`src/rtl/fp32_divider_seq.sv`:
```
// fp32_divider_seq: iterative FP32 divider, one quotient bit per clock, RNE.
// Define FP_DIV_FLAGS_EN to add the IEEE exception flags output.
module fp32_divider_seq (
  input  logic        clk,
  input  logic        rst_n,
  input  logic        in_valid,
  output logic        in_ready,
  input  logic [31:0] x,
  input  logic [31:0] y,
  output logic        out_valid,
  input  logic        out_ready,
  output logic [31:0] k
`ifdef FP_DIV_FLAGS_EN
  ,
  output logic [4:0]  flags
`endif
);
  localparam int QBITS = 27;
  localparam int EXP_W = 10;

  typedef enum logic [1:0] {
    IDLE,
    DIVIDE,
    ROUND,
    DONE
  } state_t;

  state_t state;

  logic [QBITS-1:0] q;
  logic [24:0] rem;
  logic [23:0] mb;
  logic [4:0] cnt;
  logic sign;
  logic signed [EXP_W-1:0] e_r;

  logic x_zero, y_zero, x_inf, y_inf;
  logic x_nan, y_nan, sp_nan, special;
  logic [31:0] sp_k;

  assign x_zero = (x[30:23] == 8'h00);
  assign y_zero = (y[30:23] == 8'h00);
  assign x_inf  = (x[30:23] == 8'hFF) && (x[22:0] == 23'd0);
  assign y_inf  = (y[30:23] == 8'hFF) && (y[22:0] == 23'd0);
  assign x_nan  = (x[30:23] == 8'hFF) && (x[22:0] != 23'd0);
  assign y_nan  = (y[30:23] == 8'hFF) && (y[22:0] != 23'd0);

  assign sp_nan = x_nan | y_nan | (x_zero & y_zero)
                | (x_inf & y_inf);
  assign special = sp_nan | x_inf | y_zero
                 | x_zero | y_inf;

  // Specials overlap, so evaluation order sets priority
  always_comb begin
    if (sp_nan)
      sp_k = 32'h7FC0_0000;
    else if (x_inf | y_zero)
      sp_k = {x[31] ^ y[31], 8'hFF, 23'd0};
    else
      sp_k = {x[31] ^ y[31], 31'd0};
  end

  logic [22:0] frac, frac_r;
  logic g, s, up, carry, ovf, unf;
  logic signed [EXP_W-1:0] e_n, e_f;
  logic [31:0] rnd_k;

  // Leading quotient bit is always 1 after normalisation
  always_comb begin
    if (q[QBITS-1]) begin
      frac = q[25:3];
      g    = q[2];
      s    = (|q[1:0]) | (|rem);
      e_n  = e_r;
    end else begin
      frac = q[24:2];
      g    = q[1];
      s    = q[0] | (|rem);
      e_n  = e_r - 10'sd1;
    end
    up     = g & (s | frac[0]);
    carry  = up & (&frac);
    frac_r = frac + {22'd0, up};
    e_f    = carry ? e_n + 10'sd1 : e_n;
    ovf    = (e_f >= 10'sd255);
    unf    = (e_f <= 10'sd0);
    if (ovf)
      rnd_k = {sign, 8'hFF, 23'd0};
    else if (unf)
      rnd_k = {sign, 31'd0};
    else
      rnd_k = {sign, e_f[7:0], frac_r};
  end

`ifdef FP_DIV_FLAGS_EN
  logic [4:0] sp_flags, rnd_flags;
  assign sp_flags = {sp_nan,
                     ~sp_nan & ~x_inf & y_zero,
                     3'b000};
  assign rnd_flags = {2'b00, ovf, unf,
                      g | s | ovf | unf};
`endif

  always_ff @(posedge clk or negedge rst_n) begin
    if (!rst_n) begin
      state     <= IDLE;
      in_ready  <= 1'b1;
      out_valid <= 1'b0;
      k         <= 32'd0;
      q         <= '0;
      rem       <= '0;
      mb        <= '0;
      cnt       <= '0;
      sign      <= 1'b0;
      e_r       <= '0;
`ifdef FP_DIV_FLAGS_EN
      flags     <= '0;
`endif
    end else begin
      unique case (state)
        IDLE: begin
          if (in_valid) begin
            in_ready <= 1'b0;
            sign     <= x[31] ^ y[31];
            if (special) begin
              k     <= sp_k;
              state <= DONE;
`ifdef FP_DIV_FLAGS_EN
              flags <= sp_flags;
`endif
            end else begin
              mb    <= {1'b1, y[22:0]};
              rem   <= {2'b01, x[22:0]};
              q     <= '0;
              cnt   <= '0;
              e_r   <= $signed({2'b00, x[30:23]})
                     - $signed({2'b00, y[30:23]})
                     + 10'sd127;
              state <= DIVIDE;
`ifdef FP_DIV_FLAGS_EN
              flags <= '0;
`endif
            end
          end
        end
        DIVIDE: begin
          if (rem >= {1'b0, mb}) begin
            q   <= {q[QBITS-2:0], 1'b1};
            rem <= (rem - {1'b0, mb}) << 1;
          end else begin
            q   <= {q[QBITS-2:0], 1'b0};
            rem <= rem << 1;
          end
          cnt <= cnt + 5'd1;
          if (cnt == 5'(QBITS - 1))
            state <= ROUND;
        end
        ROUND: begin
          k         <= rnd_k;
          out_valid <= 1'b1;
          state     <= DONE;
`ifdef FP_DIV_FLAGS_EN
          flags     <= rnd_flags;
`endif
        end
        DONE: begin
          // Special results arrive with out_valid low for one clock
          if (!out_valid) begin
            out_valid <= 1'b1;
          end else if (out_ready) begin
            out_valid <= 1'b0;
            in_ready  <= 1'b1;
            state     <= IDLE;
          end
        end
        default: state <= IDLE;
      endcase
    end
  end
endmodule

```
`config.mk`:
```
export PLATFORM = asap7
export DESIGN_NAME = fp32_divider_seq
export DESIGN_NICKNAME = d
export VERILOG_FILES = /design/src/rtl/fp32_divider_seq.sv
export SDC_FILE = /design/constraint.sdc
export NUM_CORES = 1
export LEC_CHECK = 0
export BUFFER_PORTS_ARGS = -buffer_cell BUFx2_ASAP7_75t_R
export CAP_MARGIN = 10
export CORE_MARGIN = 1
export CORE_UTILIZATION = 50
export CORNER = TC
export DETAILED_ROUTE_END_ITERATION = 12
export PLACE_DENSITY = 0.71
export SLEW_MARGIN = 20
export SYNTH_ARGS = -nofsm -noshare
export SYNTH_HDL_FRONTEND = slang
export SYNTH_SLANG_ARGS = --single-unit
```
`constraint.sdc`:
```
# times in ps, capacitances in fF
create_clock -name clk -period 900 [get_ports clk]
set_input_delay 180 -clock clk [delete_from_list [all_inputs] [get_ports clk]]
set_output_delay 180 -clock clk [all_outputs]
set_load 3 [all_outputs]
```
# After elaboration in Yosys (flattened, before gate mapping)
# Index checks and enable logic that the tools add are counted.
# totals
register_bits	128
inputBits	68
output_inout_bits	34
wordCells	109
# op_classes
n_addsub	7
order_cmp	3
eq_ne	12
muxes	36
n_bitwise	17
n_reduce_logical	24
# ops
operator	n
32-bit two-way mux	3
31-bit two-way mux	3
25-bit two-way mux	3
32-bit case mux with 2 select lines	1
27-bit two-way mux	2
27-bit case mux with 2 select lines	1
25-bit case mux with 2 select lines	1
23-bit logical NOT	2
23-bit nonzero test	2
25-bit by 24-bit >= comparator with 1-bit output	1
25-bit OR reduction	1
24-bit subtractor	1
23-bit by 1-bit adder with 23-bit output	1
23-bit two-way mux	1
23-bit AND reduction	1
10-bit two-way mux	2
8-bit == test (second input constant)	2
8-bit logical NOT	2
2-bit != test (second input constant)	6
1-bit bitwise OR	11
10-bit by 2-bit adder with 10-bit output (second input constant)	1
9-bit by 8-bit adder with 10-bit output (second input constant)	1
10-bit by 9-bit >= comparator with 1-bit output (second input constant)	1
10-bit by 1-bit less-or-equal comparator with 1-bit output (second input constant)	1
other kinds (22)	48

# Longest topological paths before layout
# Gate-level depths: netlist of the first run.
# logic_depth
depth_word	12
depth_mapped	16
mapped_depth_nobuf	16

# Least setup slack after synthesis of the first run
# No wires, ideal clock.
# synth_path
path_type	input port to flip-flop
start	input port x[23]
end	register e_r[9]
setup_ps	28.5
arrival_ps	543.4
required_time_ps	871.5
path_slack_ps	328.1
stages	16
path_buffers	0
cell_sequence	INVx1 > NAND2x1 > MAJx2 > FAx1 > INVx1 > FAx1 > INVx1 > FAx1 > INVx1 > FAx1 > FAx1 > INVx1 > FAx1 > AND2x2 > OR3x1 > OAI21x1
# synth_via
elab_chain_len	11
elab_cells_between_ends	17
cone_classes	add/sub: 2; eq/ne: 1; bitwise: 10; reduce/logical: 4
# synth_rtl
item	line	rtl
start: declaration	8	input logic [31:0] x,
branches (longest 11 deep; another with 9-bit by 8-bit adder with 10-bit output)	--	
end signal: assignment	136	e_r <= $signed({2'b00, x[30:23]})
end: declaration	35	logic signed [EXP_W-1:0] e_r;
# Parallel ways; which one is timed is not known.
# A chain may end at the register's enable or synchronous reset.

# Worst setup path after layout of the first run
# layout_path
start	register q[26]
end	register k[14]
# layout_via
elab_chain_len	9
elab_cells_between_ends	16
cone_classes	add/sub: 2; order compare: 2; mux: 8; bitwise: 3; reduce/logical: 1
# layout_rtl
item	line	rtl
start: declaration	30	logic [QBITS-1:0] q;
start signal: assignment	148	q <= {q[QBITS-2:0], 1'b1};
start signal: assignment	151	q <= {q[QBITS-2:0], 1'b0};
branches (longest 7 deep; another with 10-bit by 2-bit adder with 10-bit output)	--	
31-bit two-way mux (*)	87	if (ovf)
32-bit case mux with 2 select lines (*)	120	unique case (state)
end signal: assignment	126	k <= sp_k;
end signal: assignment	159	k <= rnd_k;
end: declaration	12	output logic [31:0] k
# Every way passes the cells marked *.

==> results of run 1 <==
-- area by class of cell --
class                      count  area share [%]
timing repair buffer         113            5.73
tap                          122            2.26
clock buffer                  26            3.11
sequential                   128            30.8
inverter                     101            2.82
multi-input combinational    724            51.4
clock inverter                 6           0.324
tie                          128            3.56
-- worst paths after layout --
path / startpoint / endpoint / slack [ps] / cells after the start
setup / recovery: q[26] / k[14] / 303 / 12
setup reg to reg: q[26] / k[14] / 303 / 12
hold / removal: k[15] / k[15] / 57 / 1
min in group asynchronous: rst_n / e_r[8] / 98 / 1
hold reg to reg: k[15] / k[15] / 57 / 1
max in group asynchronous: rst_n / e_r[0] / 628 / 3
-- state kept, by name, summed over array words and instances, names as in the netlist, 2 cells and up --
register and count:
q 27, e_r 10, rem 25, mb 24, state 2, k 32, cnt 5
-- report_power, final --
part	internal (mW)	total, mW	leakage (nW)	switching, mW
registers	0.252	0.342	21.2	0.0901
clock network	0.113	0.183	7.73	0.0705
logic	0.503	0.904	80.2	0.401
total	0.868	1.43	109	0.562
-- layout by cell type, fill, tap and decap left out, drive strengths merged --
cell type  synthesis  routed
BUF               60     139
DFFASRHQN        128     128
TIEHI              1     128
INV              101     107
AO21             102     102
AND2              93      93
XNOR2             76      76
OR3               52      52
NOR2              42      42
AND3              39      39
OAI21             35      35
NAND2             31      31
OA21              28      28
MAJ               23      23
XOR2              23      23
AND4              19      19
AO22              19      19
OR4               18      18
OA211             18      18
OR2               16      16
OA222             15      15
AO32              12      12
AOI21              9       9
AOI211             9       9
OR5                8       8
AO221              7       7
FA                 7       7
OAI22              6       6
AND5               5       5
AOI22              4       4
NAND3              2       2
OA22               2       2
OA31               2       2
NOR3               1       1
AO211              1       1
-- metrics by stage --
| stage | instances | total power [mW] | setup slack, ps | hold slack [ps] |
|---|---|---|---|---|
| floorplan | 1141 | 1.15 | 328 | 55.1 |
| global placement | 1312 | 1.23 | 296 | 57.4 |
| detailed placement | 1312 | 1.24 | 288 | 57.7 |
| CTS | 1344 | 1.42 | 310 | 57.4 |
| global route | 1348 | 1.48 | 283 | 57.9 |
| finish | 1348 | 1.43 | 303 | 57.1 |
-- worst max-delay path: stages, from the launching register on --
cell and delay [ps]:
DFFASRHQNx1 64, BUFx3 50, AND2x2 37, AOI211x1 25
AND4x1 38, AND4x1 48, AND4x1 69, AO21x1 27
OA21x2 25, XOR2x2 29, OR4x1 68, NOR2x2 48
AO32x1 37
-- layer usage --
layer / track usage (%) / vias up / routed length, um
M7: 0 / - / 0
M6: 0 / 0 / 0
M5: 1.94 / 0 / 54
M4: 2.92 / 62 / 249
M3: 20.1 / 551 / 1400
M2: 25.3 / 5581 / 1190
M1: - / 3791 / -
-- cell families after synthesis --
logic type | count (synthesis)
adders and majority gates | 30
other | 1
AOI/OAI and AO/OA | 269
buffers and inverters | 161
and+or+nand+nor | 326
xor gates and xnor gates | 99
DFF | 128
==> impl_metrics.csv, run 1 <==
group,metric,value,unit
status,outcome,"completed",
critical_path,cp.arrival,662,ps
pwr,total_leakage_power,109,nW
floorplan,die_w,18.6,um
cts,numClockSinks,128,
synth,synth.top_cells.by_area,"DFFASRHQNx1 (35%), XNOR2x2 (8.8%), AO21x1 (6.4%), AND2x2 (5.9%), OR3x1 (3.3%)",
detailed_routing,firstDrtPassIters,4,
detailed_routing,drt_first_iter_violations,213,
sta,worst_pin_slew,234,ps
hold_path,hp-class,"flop to flop",
synth,synth_comb_area_leader,"compound AO/OA/AOI/OAI gates",
synth,synth-main-ff-cell,"DFFASRHQNx1",
finish,nets,1288,
placed_design,place_congestion,0.589,
finish,multi_input_area,80.8,um2
sta,min_period,597,ps
detailed_routing,vias,9985,
synth,synth_xor_area_share,11.5,%
finish,fillers,1475,
global_route,grt_pass1_vias,8968,
floorplan,chipHeight,18.6,um
sta,fin_skew,5.84,ps
synth,ys_seq_area_share,35.0,%
detailed_routing,remaining_drc_errors,0,
synth,syn_inst,1014,
detailed_routing,wl,2890,um
finish,drive_above_1_share,37.1,%
sta,fmax,1680,MHz
synth,synth-seq-cells,128,
global_route,grt_pass1_wl,4570,um
floorplan,die-area,347,um2
synth,netlist.area_leader.share,35.0,%
cts,cts_buffers,17,
sta,fin_setup_tns,0,ps
critical_path,cp_max_fo,32,
critical_path,endpoint_kind,"flop",
cts,post_cts_resize_count,0,
pwr,vdd_drop_max,3220,uV
pwr,power_density,9090,nW/um2
placed_design,dp_hpwl,2180,um
detailed_routing,ant_nets,0,
finish,syn_to_final_growth,13.6,%
cts,clkLatencyLatePin,86,ps
sta,layout_worst_path_cycle_share,66.3,%
synth,yosysMostFrequentCell,"DFFASRHQNx1",
detailed_routing,routedWlPerCell,2.15,um
synth,async_flop_share,100,%
run,maxCapViolCount,0,
synth,syn_area,138,um2
synth,synth_compound_area_share,22.2,%
cts,cts_max_path_buffers,2,
synth,avgSynthCellArea,0.137,um2
sta,rsz0062_at_grt,"false",
floorplan,start_util,50.7,%
finish,n_antenna_cell,0,
critical_path,critPathRequiredTime,965,ps
sta,slew_violations,0,
global_route,grt_max_degree,75,
synth,synthAdderAreaFrac,3.21,%
placed_design,portBuffers,101,
synth,yosys_warnings,1,
global_route,grt_overflow,0,
synth,synthSimpleGateAreaFrac,21.5,%
finish,seq_area,48.5,um2
sta,slew_headroom,26.9,%
floorplan,fp.coreArea,273,um2
cts,path_clk_slew,14,ps
detailed_routing,vias_per_cell,7.41,
sta,setup_viol,0,
cts,cts-htree-levels,4,
cts,cts_setup_buffers,0,
finish,finalCoreUtilization,57.6,%
synth,synth_area_leader_cell,"DFFASRHQNx1",
synth,synth.top_cells.by_count,"DFFASRHQNx1 (128), AO21x1 (102), INVx1 (100)",
finish,final_area,157,um2
placed_design,place_area,151,um2
cts,cts_hold_buf,0,
critical_path,crit_type,"flop to flop",
synth,synth_cell_types,41,
critical_path,cp-start-kind,"flop",
floorplan,io_pins,102,
sta,hold_violations,0,
floorplan,rows,61,
cts,cts_tree,"done",
global_route,track_usage,10.2,%
cts,cts_root_buf,"BUFx4",
Note: power is estimated with default switching activity, not from simulation.
==> inputs of run 2 (changes only) <==
==> constraint.sdc (replaced) <==
# times in ps, capacitances in fF
create_clock -name clk -period 610 [get_ports clk]
set_input_delay 122 -clock clk [delete_from_list [all_inputs] [get_ports clk]]
set_output_delay 122 -clock clk [all_outputs]
set_load 3 [all_outputs]
==> run 2 against run 1 <==
  * First-iteration DRC count up 23%
  * Hold slack improved by 0.69 ps
  * Clock-buffer cell count up 2
  * Global-route usage up 0.16 points
  * Via count up 0.85%
  * Routed wire length up 1.1%
  * Clock power grew 42%
  * Sequential power increased by 48%
  * Sequential cell count stayed put
  * Clock skew decreased by 0.60 ps
==> impl_metrics.csv, run 2 (synthesized netlist as in run 1, its figures left out) <==
group,metric,value,unit
sta,fmax,1760,MHz
hold_path,worstHoldStart,"k[1]",
global_route,track_usage,10.4,%
run,maxCapViolCount,0,
placed_design,place_congestion,0.595,
finish,reg.largest.list,"k x32, q x27, rem x25",
finish,nets,1291,
global_route,grt_max_degree,57,
floorplan,start_util,50.7,%
critical_path,cp_max_fo,32,
sta,setup_viol,0,
floorplan,io_pins,102,
global_route,use_m4,2.96,%
finish,finalCoreUtilization,57.4,%
critical_path,critPathRequiredTime,674,ps
finish,final_cell_mix,"DFFASRHQNx1 (128), TIEHIx1 (128), BUFx2 (104), AO21x1 (102), INVx1 (100)",
detailed_routing,ant_nets,0,
cts,numClockSinks,128,
global_route,grt_pass1_vias,9156,
cts,cts_max_path_buffers,2,
floorplan,chipHeight,18.6,um
finish,syn_to_final_growth,13.2,%
critical_path,crit_slowest_cell,"AND4x1",
cts,cts_hold_buf,0,
sta,rsz0062_at_grt,"false",
detailed_routing,wl,2920,um
sta,min_period,568,ps
pwr,vdd_drop_max,4850,uV
critical_path,path_cells,"BUFx3, AND2x2, AOI211x1, AND4x1, AND4x1, AND4x1, AO21x1, OA21x2, XOR2x2, OR4x1, NOR2x2, AO32x1",
pwr,power_density,13400,nW/um2
sta,fin_setup_tns,0,ps
detailed_routing,drt-m2-wl,1160,um
critical_path,critPathMaxStageDelay,69,ps
placed_design,dp_hpwl,2220,um
pwr,total_leakage_power,108,nW
critical_path,r2r-start,"q[26]",
cts,cts_root_buf,"BUFx4",
cts,cts-htree-levels,4,
floorplan,die-area,347,um2
global_route,grt_overflow,0,
detailed_routing,firstDrtPassIters,4,
critical_path,crit_type,"flop to flop",
global_route,gr-usage-m2,26.0,%
placed_design,portBuffers,101,
cts,post_cts_resize_count,0,
finish,drive_above_1_share,37.2,%
detailed_routing,routedWlPerCell,2.17,um
global_route,busiest_layer,"M2",
critical_path,cp-start-kind,"flop",
critical_path,critPathMostFrequentCell,"AND4x1",
status,outcome,"completed",
finish,fillers,1466,
cts,cts_tree,"done",
detailed_routing,remaining_drc_errors,0,
sta,slew_headroom,26.0,%
floorplan,fp.coreArea,273,um2
finish,largest_register_ffs,32,
detailed_routing,dr_wl_m4,296,um
cts,cts_buffers,17,
detailed_routing,vias,10100,
critical_path,crit_start,"q[26]",
global_route,gr-usage-m3,20.1,%
global_route,grt_pass1_wl,4650,um
finish,n_antenna_cell,0,
cts,clkLatencyLatePin,84,ps
sta,layout_worst_path_cycle_share,93.0,%
finish,top_register,"k",
detailed_routing,drt_first_iter_violations,263,
sta,worst_pin_slew,237,ps
detailed_routing,wl_m3,1410,um
cts,path_clk_slew,15,ps
sta,fin_skew,5.24,ps
critical_path,cp.arrival,631,ps
sta,slew_violations,0,
floorplan,die_w,18.6,um
cts,cts_setup_buffers,0,
detailed_routing,vias_per_cell,7.46,
critical_path,endpoint_kind,"flop",
hold_path,hp-class,"flop to flop",
sta,hold_violations,0,
floorplan,rows,61,
## run 2: per-layer routing
layer,vias up,part of all wire [%]
M2,5617,40
M4,60,10
M5,0,2.1
M3,598,48
M7,-,0
M6,0,0
M1,3795,-
## run 2: final cells by class
type                    count  area (um2)  area share (%)
multi-input cells         724        80.8            51.5
clock inverters             3       0.233           0.149
inverters                 101        4.43            2.83
clock buffers              28        4.91            3.13
well taps                 122        3.56            2.27
repair buffers            116        8.75            5.58
flip-flops and latches    128        48.5            30.9
tie cells                 128        5.60            3.57
## run 2: path summary, 6_finish.rpt
| path | endpoint | slack, ps | cells after the start |
|---|---|---|---|
| max in group asynchronous | rem[20] | 404 | 2 |
| max | k[21] | 42 | 12 |
| max reg2reg | k[21] | 42 | 12 |
| min in group asynchronous | e_r[8] | 61 | 1 |
| min | k[1] | 58 | 1 |
| min reg2reg | k[1] | 58 | 1 |
## run 2: report_power, final
group          internal [mW]  switching (mW)  total, mW
Sequential             0.372           0.133      0.505
Combinational          0.742           0.591       1.33
Clock                  0.162          0.0977      0.260
## run 2: per-stage QoR
stage          instance area (um2)  setup WS, ps  instances  hold slack (ps)  power (mW)
3_5_place_dp                   152          45.5       1319             57.9        1.84
4_1_cts                        157          46.3       1350             55.8        2.10
6_report                       157          42.4       1350             57.7        2.10
2_1_floorplan                  144          96.1       1141             55.1        1.70
5_1_grt                        157          24.7       1350             53.4        2.17
3_3_place_gp                   152          53.2       1319             57.4        1.82
## run 2: critical path, delay by kind of cell, from the launching register on
| family | cells | cell delay, ps |
|---|---|---|
| compound gates | 4 | 115 |
| simple gates | 6 | 277 |
| buf+inv | 1 | 50 |
| flops | 1 | 64 |
| xor+xnor | 1 | 30 |
==> inputs of run 3 (changes only) <==
--- a/config.mk
+++ b/config.mk
@@ -5,6 +5,7 @@
 export SDC_FILE = /design/constraint.sdc
 export NUM_CORES = 1
 export LEC_CHECK = 0
+export ABC_AREA = 1
 export BUFFER_PORTS_ARGS = -buffer_cell BUFx2_ASAP7_75t_R
 export CAP_MARGIN = 10
 export CORE_MARGIN = 1
==> run 3 against run 2 <==
  * Non-clock buffer count unchanged
  * Sequential cell count unchanged
  * Die area increased by 8.2%
  * Critical path type unchanged
  * Highest routed layer unchanged
  * First-iteration DRC count decreased by 29%
  * Largest cell class unchanged
==> impl_metrics.csv, run 3 <==
group,metric,value,unit
status,outcome,"completed",
floorplan,start_util,50.5,%
critical_path,crit_type,"flop to flop",
cts,cts_root_buf,"BUFx4",
pwr,swShare,47.1,%
floorplan,chipHeight,19.4,um
sta,min_period,533,ps
critical_path,critPathRequiredTime,670,ps
sta,rsz0062_at_grt,"false",
sta,fin_setup_tns,0,ps
detailed_routing,wl,2760,um
placed_design,dp_hpwl,2170,um
floorplan,rows,64,
cts,cts_hold_buf,0,
synth,synth-main-ff-cell,"DFFASRHQNx1",
placed_design,place_congestion,0.570,
sta,layout_worst_path_cycle_share,87.3,%
cts,cts_tree,"done",
global_route,grt_overflow,0,
placed_design,portBuffers,101,
sta,setup_viol,0,
detailed_routing,routedWlPerCell,1.77,um
global_route,grt_max_degree,67,
critical_path,endpoint_kind,"flop",
finish,largest_register_ffs,32,
cts,cts_setup_buffers,0,
global_route,grt_pass1_vias,9831,
detailed_routing,firstDrtPassIters,4,
critical_path,cp-start-kind,"flop",
cts,cts_buffers,17,
detailed_routing,vias_per_cell,6.73,
cts,cts-htree-levels,4,
synth,synth_cell_types,40,
synth,yosys_warnings,1,
synth,synth_area_leader_cell,"DFFASRHQNx1",
sta,slew_headroom,29.7,%
cts,cts_max_path_buffers,2,
floorplan,die-area,376,um2
global_route,track_usage,9.09,%
finish,fillers,1707,
cts,path_clk_slew,16,ps
sta,fmax,1880,MHz
pwr,vdd_drop_max,3800,uV
synth,netlist.area_leader.share,32.1,%
placed_design,place_area,165,um2
sta,fin_skew,6.71,ps
placed_design,dp_cells,1531,
synth,synth.top_cells.by_area,"DFFASRHQNx1 (32%), NAND2x1 (8.1%), AO21x1 (7.0%), NOR2x1 (6.7%), OAI21x1 (5.3%)",
detailed_routing,ant_nets,0,
critical_path,cp.arrival,592,ps
detailed_routing,vias,10500,
sta,slew_violations,0,
finish,syn_to_final_growth,12.6,%
synth,syn_inst,1207,
finish,drive_above_1_share,23.3,%
finish,final_area,170,um2
pwr,p_sw,0.964,mW
sta,worst_pin_slew,225,ps
cts,clkLatencyLatePin,86,ps
synth,avgSynthCellArea,0.125,um2
finish,final_cell_mix,"INVx1 (181), NAND2x1 (140), DFFASRHQNx1 (128), TIEHIx1 (128), AO21x1 (121)",
floorplan,io_pins,102,
pwr,p_int,1.08,mW
global_route,grt_pass1_wl,4590,um
pwr,total_leakage_power,116,nW
finish,reg.largest.list,"k x32, q x27, rem x25",
hold_path,hp-class,"flop to flop",
detailed_routing,drt_first_iter_violations,186,
pwr,pwr-share-clk,12.9,%
sta,hold_violations,0,
synth,synth.top_cells.by_count,"INVx1 (183), NAND2x1 (140), DFFASRHQNx1 (128)",
finish,nets,1497,
synth,synth-seq-cells,128,
sta,whs,56.8,ps
run,maxCapViolCount,0,
synth,syn_area,151,um2
pwr,p_total,2.05,mW
synth,async_flop_share,100,%
critical_path,cp_max_fo,55,
cts,post_cts_resize_count,0,
pwr,p_comb_share,66.1,%
cts,numClockSinks,128,
pwr,seqPwrFrac,21.0,%
finish,n_antenna_cell,0,
pwr,power_density,12000,nW/um2
finish,final_common_cell,"INVx1",
finish,stdcell_count,1563,
synth,ys_seq_area_share,32.1,%
floorplan,die_w,19.4,um
synth,yosysMostFrequentCell,"INVx1",
finish,top_register,"k",
floorplan,fp.coreArea,300,um2
detailed_routing,remaining_drc_errors,0,
==> run 3: critical path, cell delays in order (launching register included) <==
cell and delay, ps:
DFFASRHQNx1 63, BUFx6f 50, NAND2x1 24, OAI21x1 23
NOR2x1 24, NAND2x1 27, NOR2x1 27, NAND3x2 32
NOR2x2 36, OAI21x1 34, NOR3x1 28, AOI21x1 27
NAND2x2 45, OAI22x1 25
==> run 3: power by group through the flow <==
stage / sequential (mW) / clock (mW) / combinational [mW]
global placement: 0.433 / 0 / 1.34
CTS: 0.429 / 0.268 / 1.36
detailed placement: 0.434 / 0 / 1.35
global route: 0.435 / 0.276 / 1.42
floorplan: 0.414 / 0 / 1.24
finish: 0.429 / 0.264 / 1.35
==> run 3: cell families after synthesis <==
group | synth area share (%)
compound gates | 24.8
xor+xnor | 7.01
fa+ha+maj | 1.03
buf+inv | 8.38
flops | 32.1
other cells | 0.0289
simple gates | 26.6
==> run 3: final timing paths <==
path,slack [ps],to,from,depth (start not counted)
worst max-delay path,77,k[14],q[26],13
worst min-delay path,57,out_valid,out_valid,1
worst max register to register,77,k[14],q[26],13
worst min register to register,57,out_valid,out_valid,1
max in group asynchronous,389,rem[16],rst_n,2
min in group asynchronous,63,k[11],rst_n,1
==> run 3: final cells by class <==
class	instances	area, um2	area share, %
clock buffer	20	3.98	2.34
clock inverter	12	1.40	0.822
inverter	184	8.11	4.76
multi-input combinational	847	90.0	52.9
sequential	128	48.5	28.5
tap	128	3.73	2.19
tie	128	5.60	3.29
timing repair buffer	116	8.92	5.24
==> run 3: routing by layer <==
layer  wire, um  GRT usage, %  up-vias
M1            -             -     4232
M2         1080          21.0     5803
M3         1420          19.2      429
M4          190          1.77       61
M5           65          2.20        0
M6            0             0        0
M7            0             0        -
==> run 3: stage by stage <==
stage | utilization [%] | worst slack (ps)
detailed placement | 55.1 | 69.5
global placement | 55.1 | 75.8
CTS | 56.9 | 83.4
global route | 56.9 | 53.0
floorplan | - | 107
finish | 56.9 | 77.5
